## config.mk

```make
export PLATFORM = ihp-sg13g2
export DESIGN_NAME = fifo_rd_ctrl
export DESIGN_NICKNAME = d
export VERILOG_FILES = /design/src/rtl/fifo_rd_ctrl.sv
export SDC_FILE = /design/constraint.sdc
export NUM_CORES = 1
export LEC_CHECK = 0
export BUFFER_PORTS_ARGS = -buffer_cell sg13g2_buf_2
export CAP_MARGIN = 40
export CORE_MARGIN = 20
export CORE_UTILIZATION = 35
export CTS_CLUSTER_DIAMETER = 150
export DETAILED_ROUTE_END_ITERATION = 16
export PLACE_DENSITY = 0.65
export SETUP_SLACK_MARGIN = 0.15
export SYNTH_ARGS = -nofsm -noshare
export SYNTH_HDL_FRONTEND = slang
export SYNTH_SLANG_ARGS = --single-unit
```

## constraint.sdc

```tcl
create_clock -name r_clk -period 2.12 [get_ports r_clk]
set_clock_uncertainty 0.2 [all_clocks]
set_input_delay 0.318 -clock r_clk [delete_from_list [all_inputs] [get_ports r_clk]]
set_output_delay 0.318 -clock r_clk [all_outputs]
set_load 0.005 [all_outputs]
```

## src/rtl/fifo_rd_ctrl.sv

```systemverilog
// fifo_rd_ctrl
// Read-domain side of the dual-clock FIFO. Holds the binary/Gray read
// pointers, addresses the dual-port RAM, derives empty / level / almost-empty
// from the write pointer already synchronized into r_clk, and presents data
// first-word-fall-through on a one-entry output register (valid/ready).
//
// Ports
//   r_clk, r_rstn   read clock, async active-low reset
//   rq2_wptr        Gray write pointer, synchronized into r_clk
//   mem_rdata       RAM read data, combinational from raddr
//   r_ready         consumer accepts r_data this cycle
//   raddr           RAM read address (low bits of the binary read pointer)
//   rptr            registered Gray read pointer for the write domain
//   r_valid/r_data  output register and its valid flag
//   r_mem_empty     RAM holds nothing not yet moved to r_data
//   r_level         RAM occupancy, output register excluded
//   r_almost_empty  r_level <= AE_LEVEL
//   r_err           sticky: occupancy above depth seen (corrupt pointer)
module fifo_rd_ctrl #(
  parameter int ADDR_WIDTH = 4,
  parameter int DATA_WIDTH = 8,
  parameter int AE_LEVEL   = 2
) (
  input  logic                  r_clk,
  input  logic                  r_rstn,
  input  logic [ADDR_WIDTH:0]   rq2_wptr,
  input  logic [DATA_WIDTH-1:0] mem_rdata,
  input  logic                  r_ready,
  output logic [ADDR_WIDTH-1:0] raddr,
  output logic [ADDR_WIDTH:0]   rptr,
  output logic                  r_valid,
  output logic [DATA_WIDTH-1:0] r_data,
  output logic                  r_mem_empty,
  output logic [ADDR_WIDTH:0]   r_level,
  output logic                  r_almost_empty,
  output logic                  r_err
);

  localparam int                  PW     = ADDR_WIDTH + 1;
  localparam logic [ADDR_WIDTH:0] DEPTH  = PW'(2 ** ADDR_WIDTH);
  localparam logic [ADDR_WIDTH:0] AE_LVL = PW'(AE_LEVEL);

  logic [ADDR_WIDTH:0] rbin;
  logic [ADDR_WIDTH:0] rbin_next;
  logic [ADDR_WIDTH:0] rgray_next;
  logic [ADDR_WIDTH:0] wbin_s;
  logic [ADDR_WIDTH:0] lvl;
  logic                load;

  // Move a word from RAM into the output register whenever the register is
  // free or being drained this cycle; r_mem_empty blocks any underflow.
  assign load       = !r_mem_empty && (!r_valid || r_ready);
  assign rbin_next  = rbin + PW'(load);
  assign rgray_next = rbin_next ^ (rbin_next >> 1);
  assign raddr      = rbin[ADDR_WIDTH-1:0];

  // Gray to binary: bit i is the XOR of all Gray bits from i up to the MSB.
  always_comb begin
    wbin_s = '0;
    for (int i = 0; i <= ADDR_WIDTH; i++) begin
      wbin_s[i] = ^(rq2_wptr >> i);
    end
  end

  // Status is computed against the post-load pointer so it is current on
  // the same edge the load happens.
  assign lvl = wbin_s - rbin_next;

  always_ff @(posedge r_clk or negedge r_rstn) begin
    if (!r_rstn) begin
      rbin    <= '0;
      rptr    <= '0;
      r_valid <= 1'b0;
      r_data  <= '0;
    end else if (load) begin
      rbin    <= rbin_next;
      rptr    <= rgray_next;
      r_valid <= 1'b1;
      r_data  <= mem_rdata;
    end else if (r_valid && r_ready) begin
      r_valid <= 1'b0;
    end
  end

  always_ff @(posedge r_clk or negedge r_rstn) begin
    if (!r_rstn) begin
      r_mem_empty    <= 1'b1;
      r_level        <= '0;
      r_almost_empty <= 1'b1;
      r_err          <= 1'b0;
    end else begin
      r_mem_empty    <= (rgray_next == rq2_wptr);
      r_level        <= lvl;
      r_almost_empty <= (lvl <= AE_LVL);
      r_err          <= r_err | (lvl > DEPTH);
    end
  end

endmodule

```

== Word-level counts from Yosys, hierarchy flattened ==
Index checks and enable logic that the tools add are counted.

* Register bits: 27
* Latch bits: 0
* RAM bits: 0
* Bits in read-only memories: 0
* Bits of input ports: 16
* Memories kept: 0

* $add $sub $neg: 2
* $mul: 0
* Div/mod/pow operators: 0
* Magnitude comparators: 2
* Eq/ne operators: 1
* Shift operators: 0
* Mux-type cells: 2
* Bitwise logic cells: 2
* Reductions and logical operators: 11

{| class="wikitable"
|+ Operators with widths
! kind !! number
|-
| $reduce_xor A5 Y1 || 5
|-
| $add A5 B1 Y5 || 1
|-
| $eq A5 B5 Y1 || 1
|-
| $gt A5 B5 Y1 const B || 1
|-
| $le A5 B2 Y1 const B || 1
|-
| $sub A5 B5 Y5 || 1
|-
| $xor A5 B4 Y5 || 1
|-
| $logic_and A1 B1 Y1 || 2
|-
| $logic_not A1 Y1 || 2
|-
| $mux W1 || 2
|-
| $reduce_bool A2 Y1 || 1
|-
| $logic_or A1 B1 Y1 || 1
|-
| $or A1 B1 Y1 || 1
|}

== Logic depth before layout (Yosys ltp) ==
Gate-level depths: netlist (run 1).

* Word-level depth: 7
* Depth in mapped cells: 9
* Mapped depth without buffers: 8

== Worst setup path after synthesis (run 1) ==
OpenSTA, ideal clock, no wires.

* Path kind: input to register
* Start point: in rq2_wptr[4]
* End point: reg r_almost_empty
* Arrival time: 1479 ps
* Data required time: 1801 ps
* Path slack: 322 ps
* Stages on the path: 8
* Path through: xor2_1 -> xor2_1 -> nand2b_2 -> a221oi_1 -> nand3b_1 -> nand4_1 -> xnor2_1 -> or2_1

* Cells in the longest elaborated chain, start to end: 3
* Elaborated cells on any way between the ends: 7
* Those cells by class: add/sub: 1; order compare: 1; reduce/logical: 5

{| class="wikitable"
|+ RTL lines
! what !! RTL line !! text
|-
| from (decl) || 26 || <nowiki>input logic [ADDR_WIDTH:0] rq2_wptr,</nowiki>
|-
| $reduce_xor A5 Y1 || 61 || <nowiki>wbin_s[i] = ^(rq2_wptr >> i);</nowiki>
|-
| $sub A5 B5 Y5 (*) || 67 || <nowiki>assign lvl = wbin_s - rbin_next;</nowiki>
|-
| via lvl[4] || 47 || <nowiki>logic [ADDR_WIDTH:0] lvl;</nowiki>
|-
| $le A5 B2 Y1 (*) || 94 || <nowiki>r_almost_empty <= (lvl <= AE_LVL);</nowiki>
|-
| to (signal assigned) || 94 ||
|-
| to (decl) || 35 || <nowiki>output logic r_almost_empty,</nowiki>
|}

The timed path passes the listed nets; every way through them passes the cells marked *.
A chain may end at the register's enable or synchronous reset.

== Worst setup path after layout (run 1) ==
* Start point: reg rbin[0]
* End point: reg r_err

* Cells in the longest elaborated chain, start to end: 4

{| class="wikitable"
|+ RTL lines
! what !! RTL line !! text
|-
| from (decl) || 43 || <nowiki>logic [ADDR_WIDTH:0] rbin;</nowiki>
|-
| from (signal assigned) || 76 || <nowiki>rbin <= rbin_next;</nowiki>
|-
| $add A5 B1 Y5 || 53 || <nowiki>assign rbin_next = rbin + PW'(load);</nowiki>
|-
| $sub A5 B5 Y5 || 67 ||
|-
| via lvl[4] || 47 ||
|-
| $gt A5 B5 Y1 || 95 || <nowiki>r_err <= r_err | (lvl > DEPTH);</nowiki>
|-
| $or A1 B1 Y1 || 95 ||
|-
| to (signal assigned) || 95 ||
|-
| to (decl) || 36 || <nowiki>output logic r_err</nowiki>
|}

The timed path passes the listed nets, and every way through them passes these cells.

==> results_dict.tcl, run 1 <==
set metrics [dict create \
    first_iter_violations 65 \
    die_x_um 127 \
    cts_tree "built" \
    design.core.area_sq_um 7220 \
    crit_path_start_kind "flop" \
    synth_area_leader_cell "dfrbpq_1" \
    drive_gt1_share_pct 27.1 \
    wirelength_um 4960 \
    syn_to_final_growth_pct 20.5 \
    fin_area_sq_um 3210 \
    synth_top_area_share_pct 47.8 \
    drv_fanout 0 \
    die_area_sq_um 16200 \
    clkLatencyLatePin_ns 0.20 \
    ant_nets 0 \
    synth_cells 146 \
    worstMarginPinSlew_ns 0.257 \
    grt_pass1_wl_um 7730 \
    clkTransAtPathRegs_ns 0.04 \
    routed_via_density 5.62 \
    ios 42 \
    antenna_found_initial 0 \
    cp_max_fo 8 \
    htree_levels 2 \
    finalCriticalPeriod_ns 1.85 \
    grt_max_degree 9 \
    cp.required_ns 2.00 \
    worstPathArrival_ns 1.73 \
    floorplan.tapcells 0 \
    clockRootBuffer "buf_4" \
    place.port_buffers 41 \
    fin_setup_tns_ns 0 \
    drv_slew 0 \
    diodes 0 \
    cts_hold_buf 0 \
    ys_top_cells_by_count "26 x dfrbpq_1, 18 x xnor2_1, 12 x nor2_1" \
    dpl.cell_count 195 \
    ys_seq_area_share_pct 47.8 \
    finalHoldViolCount 0 \
    initial_core_util_pct 36.9 \
    final_cell_count_no_fill 207 \
    hpwl_um 4020 \
    cp-end-kind "flop" \
    rsz0062_at_grt "no" \
    vias 1164 \
    power.total_uw 2120 \
    synth_cell_types 34 \
    period_share_pct 87.2 \
    gp_congestion 0.484 \
    final_nets 223 \
    power_density_nw_per_um2 661 \
    drc 0 \
    synth.most_common_cell "dfrbpq_1" \
    first_global_vias 1226 \
    synth.avg_cell_area_sq_um 18.3 \
    syn-num-nets 162 \
    synth_area_leaders "dfrbpq_1 48%, xnor2_1 9.8%, mux2_1 6.8%" \
    overflow 0 \
    slew_headroom_pct 89.8 \
    clockBufferDepth 2 \
    synth_ff_type "dfrbpq_1" \
    wire_per_inst_um 24.0 \
    synth_seq_cells 26 \
    setup_viol 0 \
    maxCapViolCount 0 \
    leakage_uw 0.264 \
    fillerInstances 453 \
    cts_buffers 5 \
    rows 22 \
    timing.fmax_mhz 541 \
    whs_ns 0.0880 \
    dieHeight_um 127 \
    worstSetupPathType "reg2reg" \
    clkSinkCount 26 \
    grt.total_usage_pct 4.31 \
    syn-cell-area_sq_um 2670 \
    dr.pass1.iters 4 \
    hold_class "reg2reg" \
    status "complete, no violations" \
    vdd_drop_max_mv 12.5 \
    dpl-instance-area_sq_um 3090 \
    synth_warnings 1 \
]
report_power, final:
group | internal (uW) | total, uW | switching [uW]
combinational | 454 | 903 | 449
sequential | 938 | 1030 | 90.7
clock | 90.0 | 191 | 101
state kept, by name, summed over array words and instances, names as in the netlist:
name            count
r_data              8
r_level             5
rbin                5
rptr                4
r_almost_empty      1
r_err               1
r_mem_empty         1
r_valid             1
kinds of logic after synthesis:
logic type	after synthesis	synth area share (%)
AO/OA/AOI/OAI	21	8.78
XOR/XNOR	26	14.2
buffers and inverters	12	3.40
flip-flops	26	47.8
multiplexers	11	8.24
AND/OR/NAND/NOR	50	17.6
what timing repair did:
item / CTS / global route
gates resized for setup: 0 / 0
hold endpoints to repair: 0 / 0
setup buffers: 0 / 5
endpoints found under the setup margin: 0 / 1
stage by stage:
| stage | worst slack (ns) | utilization, % |
|---|---|---|
| after CTS | 0.281 | 43.9 |
| after global routing | 0.154 | 44.5 |
| final | 0.271 | 44.5 |
| after global placement | 0.122 | 42.7 |
| after detailed placement | 0.0887 | 42.7 |
| after floorplan | 0.322 | - |
final timing paths:
path | slack, ns | to | startpoint | depth (start not counted)
setup / recovery | 0.27 | r_err | rbin[0] | 9
hold / removal | 0.09 | r_err | r_err | 1
setup reg to reg | 0.27 | r_err | rbin[0] | 9
hold reg to reg | 0.09 | r_err | r_err | 1
max in group asynchronous | 1.12 | r_data[2] | r_rstn | 3
min in group asynchronous | 0.16 | r_level[4] | r_rstn | 1
per-layer routing:
metal	global-route usage [%]	vias to the layer above	wire length (um)	part of all wire (%)
Metal1	-	642	-	-
Metal2	10.5	514	2540	51
Metal3	7.11	8	2380	48
Metal4	0	0	38	0.77
Metal5	0	-	0	0
worst max-delay path, stage by stage (launching register included):
cell,delay [ns]
dfrbpq_1,0.28
nand2_1,0.16
nor4_2,0.22
nor4_1,0.10
a221oi_1,0.19
buf_1,0.15
nand3b_1,0.09
nand4_1,0.07
xnor2_1,0.14
a21o_1,0.14
cell type report:
cell class / instances / area (sq um) / share of cell area [%]
Multi-Input combinational cell: 108 / 1300 / 40.5
Timing Repair Buffer: 59 / 508 / 15.8
Clock buffer: 5 / 72.6 / 2.26
Sequential cell: 26 / 1270 / 39.7
Inverter: 7 / 45.4 / 1.41
Clock inverter: 2 / 10.9 / 0.339
cells in the final DEF (no fill, tap or decap), types with 2 or more instances in the layout:
cell and n:
buf_2 44, dfrbpq_1 26, xnor2_1 18, buf_1 15, nor2_1 12, nand2_1 11, mux2_1 10, xor2_1 8
inv_1 7, o21ai_1 7, nand3_1 5, a21o_1 5, buf_4 5, a221oi_1 4, nand2b_1 3, a21oi_1 3
nand3b_1 3, a22oi_1 2, nor4_1 2, or2_1 2, and2_1 2
Note: power is estimated with default switching activity, not from simulation.
==> run 2: changes to the inputs <==
Settings changed: MAX_ROUTING_LAYER set to Metal4.
==> run 2 against run 1 <==
Routed wire length fell by 0.20%. Maximum frequency rose by 0.86%. Sequential share of layout area did not move. Register-to-register slack improved by 0.02 ns. Die area did not move. First-iteration DRC count fell by 6.2%. Combinational power barely moved.
==> results_dict.tcl, run 2 (synthesis results as in run 1) <==
set metrics [dict create \
    cp-end-kind "flop" \
    whs_ns 0.0876 \
    antenna_found_initial 0 \
    first_iter_violations 61 \
    grt.total_usage_pct 5.99 \
    worstMarginPinSlew_ns 0.257 \
    p_clk_share_pct 9.0 \
    post_cts_resized 0 \
    cp.required_ns 2.00 \
    power_density_nw_per_um2 660 \
    cts_buffers 5 \
    reg2reg_depth 9 \
    status "complete, no violations" \
    leakage_uw 0.264 \
    setup_viol 0 \
    gp_congestion 0.595 \
    hold_class "reg2reg" \
    worstPathArrival_ns 1.71 \
    internal-power_uw 1480 \
    crit_chain "nand2_1 -> nor4_2 -> nor4_1 -> a221oi_1 -> buf_1 -> nand3b_1 -> nand4_1 -> xnor2_1 -> a21o_1" \
    worstSetupPathType "reg2reg" \
    netSwitchingFraction_pct 30.0 \
    final_nets 223 \
    layout_commonest_cell "buf_2" \
    wirelength_um 4950 \
    slowest_delay_ns 0.28 \
    largest_registers "r_data (8), r_level (5), rbin (5)" \
    vias 1164 \
    diodes 0 \
    hold_start "r_err" \
    clockBufferDepth 2 \
    syn_to_final_growth_pct 20.5 \
    fin_setup_tns_ns 0 \
    top_register "r_data" \
    largest_reg_flops 8 \
    seqPwrFrac_pct 48.5 \
    slew_headroom_pct 89.8 \
    power.switching_uw 636 \
    holdPathStages 1 \
    cts_tree "built" \
    ff2ff_setup_slack_ns 0.29 \
    place.port_buffers 41 \
    drive_gt1_share_pct 27.1 \
    vdd_drop_max_mv 12.6 \
    design.core.area_sq_um 7220 \
    first_global_vias 1232 \
    die_x_um 127 \
    rr_startpoint "rbin[0]" \
    rows 22 \
    top_layer "Metal4" \
    clkSinkCount 26 \
    routed_via_density 5.62 \
    dr.pass1.iters 4 \
    drc 0 \
    finalHoldViolCount 0 \
    clockRootBuffer "buf_4" \
    wl_metal3_um 2370 \
    r2r_end "r_err" \
    floorplan.tapcells 0 \
    drv_slew 0 \
    die_area_sq_um 16200 \
    rsz0062_at_grt "no" \
    hold-path-endpoint "r_err" \
    metal2_length_um 2550 \
    metal4_length_um 34 \
    clkTransAtPathRegs_ns 0.04 \
    grt_pass1_wl_um 7720 \
    final_cell_mix "44 x buf_2, 26 x dfrbpq_1, 18 x xnor2_1" \
    clkLatencyLatePin_ns 0.20 \
    hpwl_um 4020 \
    cpMaxStageDelayCell "dfrbpq_1" \
    maxCapViolCount 0 \
    combPwrFrac_pct 42.5 \
    period_share_pct 86.5 \
    wire_per_inst_um 23.9 \
    cp_max_fo 8 \
    drv_fanout 0 \
    overflow 0 \
    timing.fmax_mhz 546 \
    dieHeight_um 127 \
    ant_nets 0 \
    crit_path_start_kind "flop" \
    grt_max_degree 9 \
    ios 42 \
    fillerInstances 453 \
    htree_levels 2 \
    initial_core_util_pct 36.9 \
    finalCriticalPeriod_ns 1.83 \
]
==> run 2: final cells by class <==
type | instances | area (sq um) | area share [%]
multi-input combinational | 108 | 1300 | 40.5
sequential | 26 | 1270 | 39.7
timing repair buffer | 59 | 508 | 15.8
clock buffer | 5 | 72.6 | 2.26
inverter | 7 | 45.4 | 1.41
clock inverter | 2 | 10.9 | 0.339
==> run 2: worst max-delay path: cells and delay by family, from the launching register on <==
kind,cells,cell delay (ns)
XOR/XNOR,1,0.13
flip-flops,1,0.28
AO/OA/AOI/OAI,2,0.32
buffers and inverters,1,0.15
AND/OR/NAND/NOR,5,0.64
==> run 2: worst max-delay path by stage <==
stage / to / slack [ns] / depth (start not counted) / from
3_3_place_gp: r_err / 0.12 / 10 / rq2_wptr[3]
4_1_cts: r_err / 0.28 / 9 / rbin[0]
5_1_grt: r_err / 0.15 / 9 / rbin[0]
6_report: r_err / 0.29 / 9 / rbin[0]
2_1_floorplan: r_almost_empty / 0.32 / 8 / rq2_wptr[4]
3_5_place_dp: r_err / 0.09 / 10 / rq2_wptr[3]
==> run 2: metal layers <==
layer | vias to the layer above | global-route usage, %
Metal1 | 644 | -
Metal2 | 512 | 10.5
Metal3 | 8 | 7.09
Metal4 | 0 | 0
Metal5 | - | -
==> run 2: power by group through the flow <==
stage / sequential, uW / combinational (uW) / clock [uW]
2_1_floorplan: 1020 / 607 / 0
3_3_place_gp: 1040 / 905 / 0
3_5_place_dp: 1040 / 908 / 0
4_1_cts: 1030 / 913 / 200
5_1_grt: 1040 / 1010 / 214
6_report: 1030 / 901 / 190
==> run 2: per-stage QoR <==
step                      power [uW]  setup WS, ns  cells  area [sq um]  utilization, %
after detailed placement        1950        0.0887    195          3090            42.7
after floorplan                 1630         0.322    146          2670               -
after global placement          1940         0.122    195          3090            42.7
final                           2120         0.287    207          3210            44.5
after CTS                       2140         0.281    202          3170            43.9
after global routing            2270         0.154    207          3210            44.5
==> run 2: timing repair <==
item | CTS | global route
setup endpoints to repair | 0 | 1
hold buffers | 0 | 0
setup buffers | 0 | 5
==> run 3: changes to the inputs <==
Settings changed: PLACE_DENSITY 0.65 to unset, RECOVER_POWER set to 100.
Clock period 2.12 ns to 1.89 ns, I/O delays scaled along.
==> run 3 against run 2 <==
Die area unchanged. Design area increased by 2.3%. Combinational power increased by 18%. Clock power increased by 16%. Sequential share of layout area decreased by 0.90 points. Flip-flop and latch count unchanged. Utilization increased by 1.0 points. Via count increased by 8.2%. Maximum frequency increased by 5.5%. Non-clock buffer count increased by 10. Critical path depth unchanged. Largest cell class unchanged.
==> results_dict.tcl, run 3 (synthesis results as in run 1) <==
set metrics [dict create \
    floorplan.tapcells 0 \
    die_x_um 127 \
    htree_levels 2 \
    antenna_found_initial 0 \
    cp-end-kind "flop" \
    rows 22 \
    ios 42 \
    clockRootBuffer "buf_4" \
    grt_max_degree 9 \
    layout_commonest_cell "buf_1" \
    slew_headroom_pct 90.1 \
    cts_buffers 5 \
    worstPathArrival_ns 1.63 \
    clkTransAtPathRegs_ns 0.05 \
    ant_nets 0 \
    worstMarginPinSlew_ns 0.249 \
    cp.required_ns 1.78 \
    maxCapViolCount 0 \
    clkLatencyLatePin_ns 0.20 \
    largest_reg_flops 8 \
    largest_registers "r_data (8), r_level (5), rbin (5)" \
    worstSetupPathType "reg2reg" \
    final_nets 233 \
    fin_util_pct 45.5 \
    top_register "r_data" \
    period_share_pct 91.9 \
    wirelength_um 5340 \
    grt_pass1_wl_um 7880 \
    dr.pass1.iters 4 \
    die_area_sq_um 16200 \
    hold_class "in2reg" \
    first_iter_violations 62 \
    wire_per_inst_um 24.6 \
    vias 1259 \
    clkSinkCount 26 \
    whs_ns 0.0844 \
    first_global_vias 1259 \
    vdd_drop_max_mv 5.24 \
    clockBufferDepth 2 \
    design.core.area_sq_um 7220 \
    place.port_buffers 41 \
    drc 0 \
    dpl.cell_count 203 \
    drv_slew 0 \
    cp_max_fo 7 \
    status "complete, no violations" \
    syn_to_final_growth_pct 23.3 \
    gp_congestion 0.594 \
    diodes 0 \
    overflow 0 \
    dpl-instance-area_sq_um 3140 \
    crit_path_start_kind "flop" \
    timing.fmax_mhz 576 \
    leakage_uw 0.260 \
    dieHeight_um 127 \
    final_cell_count_no_fill 217 \
    cts_hold_buf 0 \
    drv_fanout 0 \
    fin_area_sq_um 3290 \
    finalCriticalPeriod_ns 1.74 \
    setup_viol 0 \
    drive_gt1_share_pct 15.7 \
    cts_tree "built" \
    finalHoldViolCount 0 \
    rsz0062_at_grt "yes" \
    hpwl_um 4280 \
    fin_setup_tns_ns 0 \
    initial_core_util_pct 36.9 \
    grt.total_usage_pct 6.18 \
    routed_via_density 5.80 \
    power_density_nw_per_um2 741 \
    final_cell_mix "50 x buf_1, 26 x dfrbpq_1, 18 x xnor2_1" \
]
-- run 3: repair_timing --
action                                  in CTS  in global routing
setup buffers                                0                  7
pin swaps                                    0                 14
resized for setup                            1                 17
endpoints found under the setup margin       2                  3
-- run 3: cell type report --
type                    count  area (sq um)
repair buffers             69           570
multi-input cells         108          1310
flip-flops and latches     26          1270
clock inverters             2          10.9
clock buffers               5          72.6
inverters                   7          47.2
fillers                   453          3940
-- run 3: layer usage --
| layer | vias up | wire length (um) | track usage, % |
|---|---|---|---|
| Metal5 | - | 0 | - |
| Metal4 | 0 | 110 | 0 |
| Metal3 | 19 | 2490 | 7.51 |
| Metal2 | 574 | 2740 | 10.6 |
| Metal1 | 666 | - | - |
-- run 3: worst max-delay path, stage by stage (launching register included) --
cell and delay (ns):
dfrbpq_1 0.25, buf_4 0.15, a21oi_1 0.10, a221oi_1 0.19
a221oi_1 0.18, buf_1 0.12, nand3b_1 0.05, nand4_1 0.12
xnor2_1 0.15, a21o_1 0.13
-- run 3: worst paths after layout --
kind,start,to,slack (ns),cells past startpoint
min,mem_rdata[5],r_data[5],0.08,2
min reg2reg,rptr[0],rptr[0],0.09,2
min in group asynchronous,r_rstn,rbin[4],0.14,1
max reg2reg,rbin[0],r_err,0.15,9
max,rbin[0],r_err,0.15,9
max in group asynchronous,r_rstn,r_data[0],1.06,2
-- run 3: metrics by stage --
stage	setup WS, ns	total power (uW)
detailed placement	0.00784	2210
floorplan	0.126	1830
global route	0.0611	2600
global placement	0.0642	2190
finish	0.153	2430
CTS	0.158	2430
-- run 3: report_power, final --
part           internal [uW]  total, uW  switching (uW)
clock                    101        220             119
sequential              1050       1160             103
combinational            521       1060             537
total                   1670       2430             759
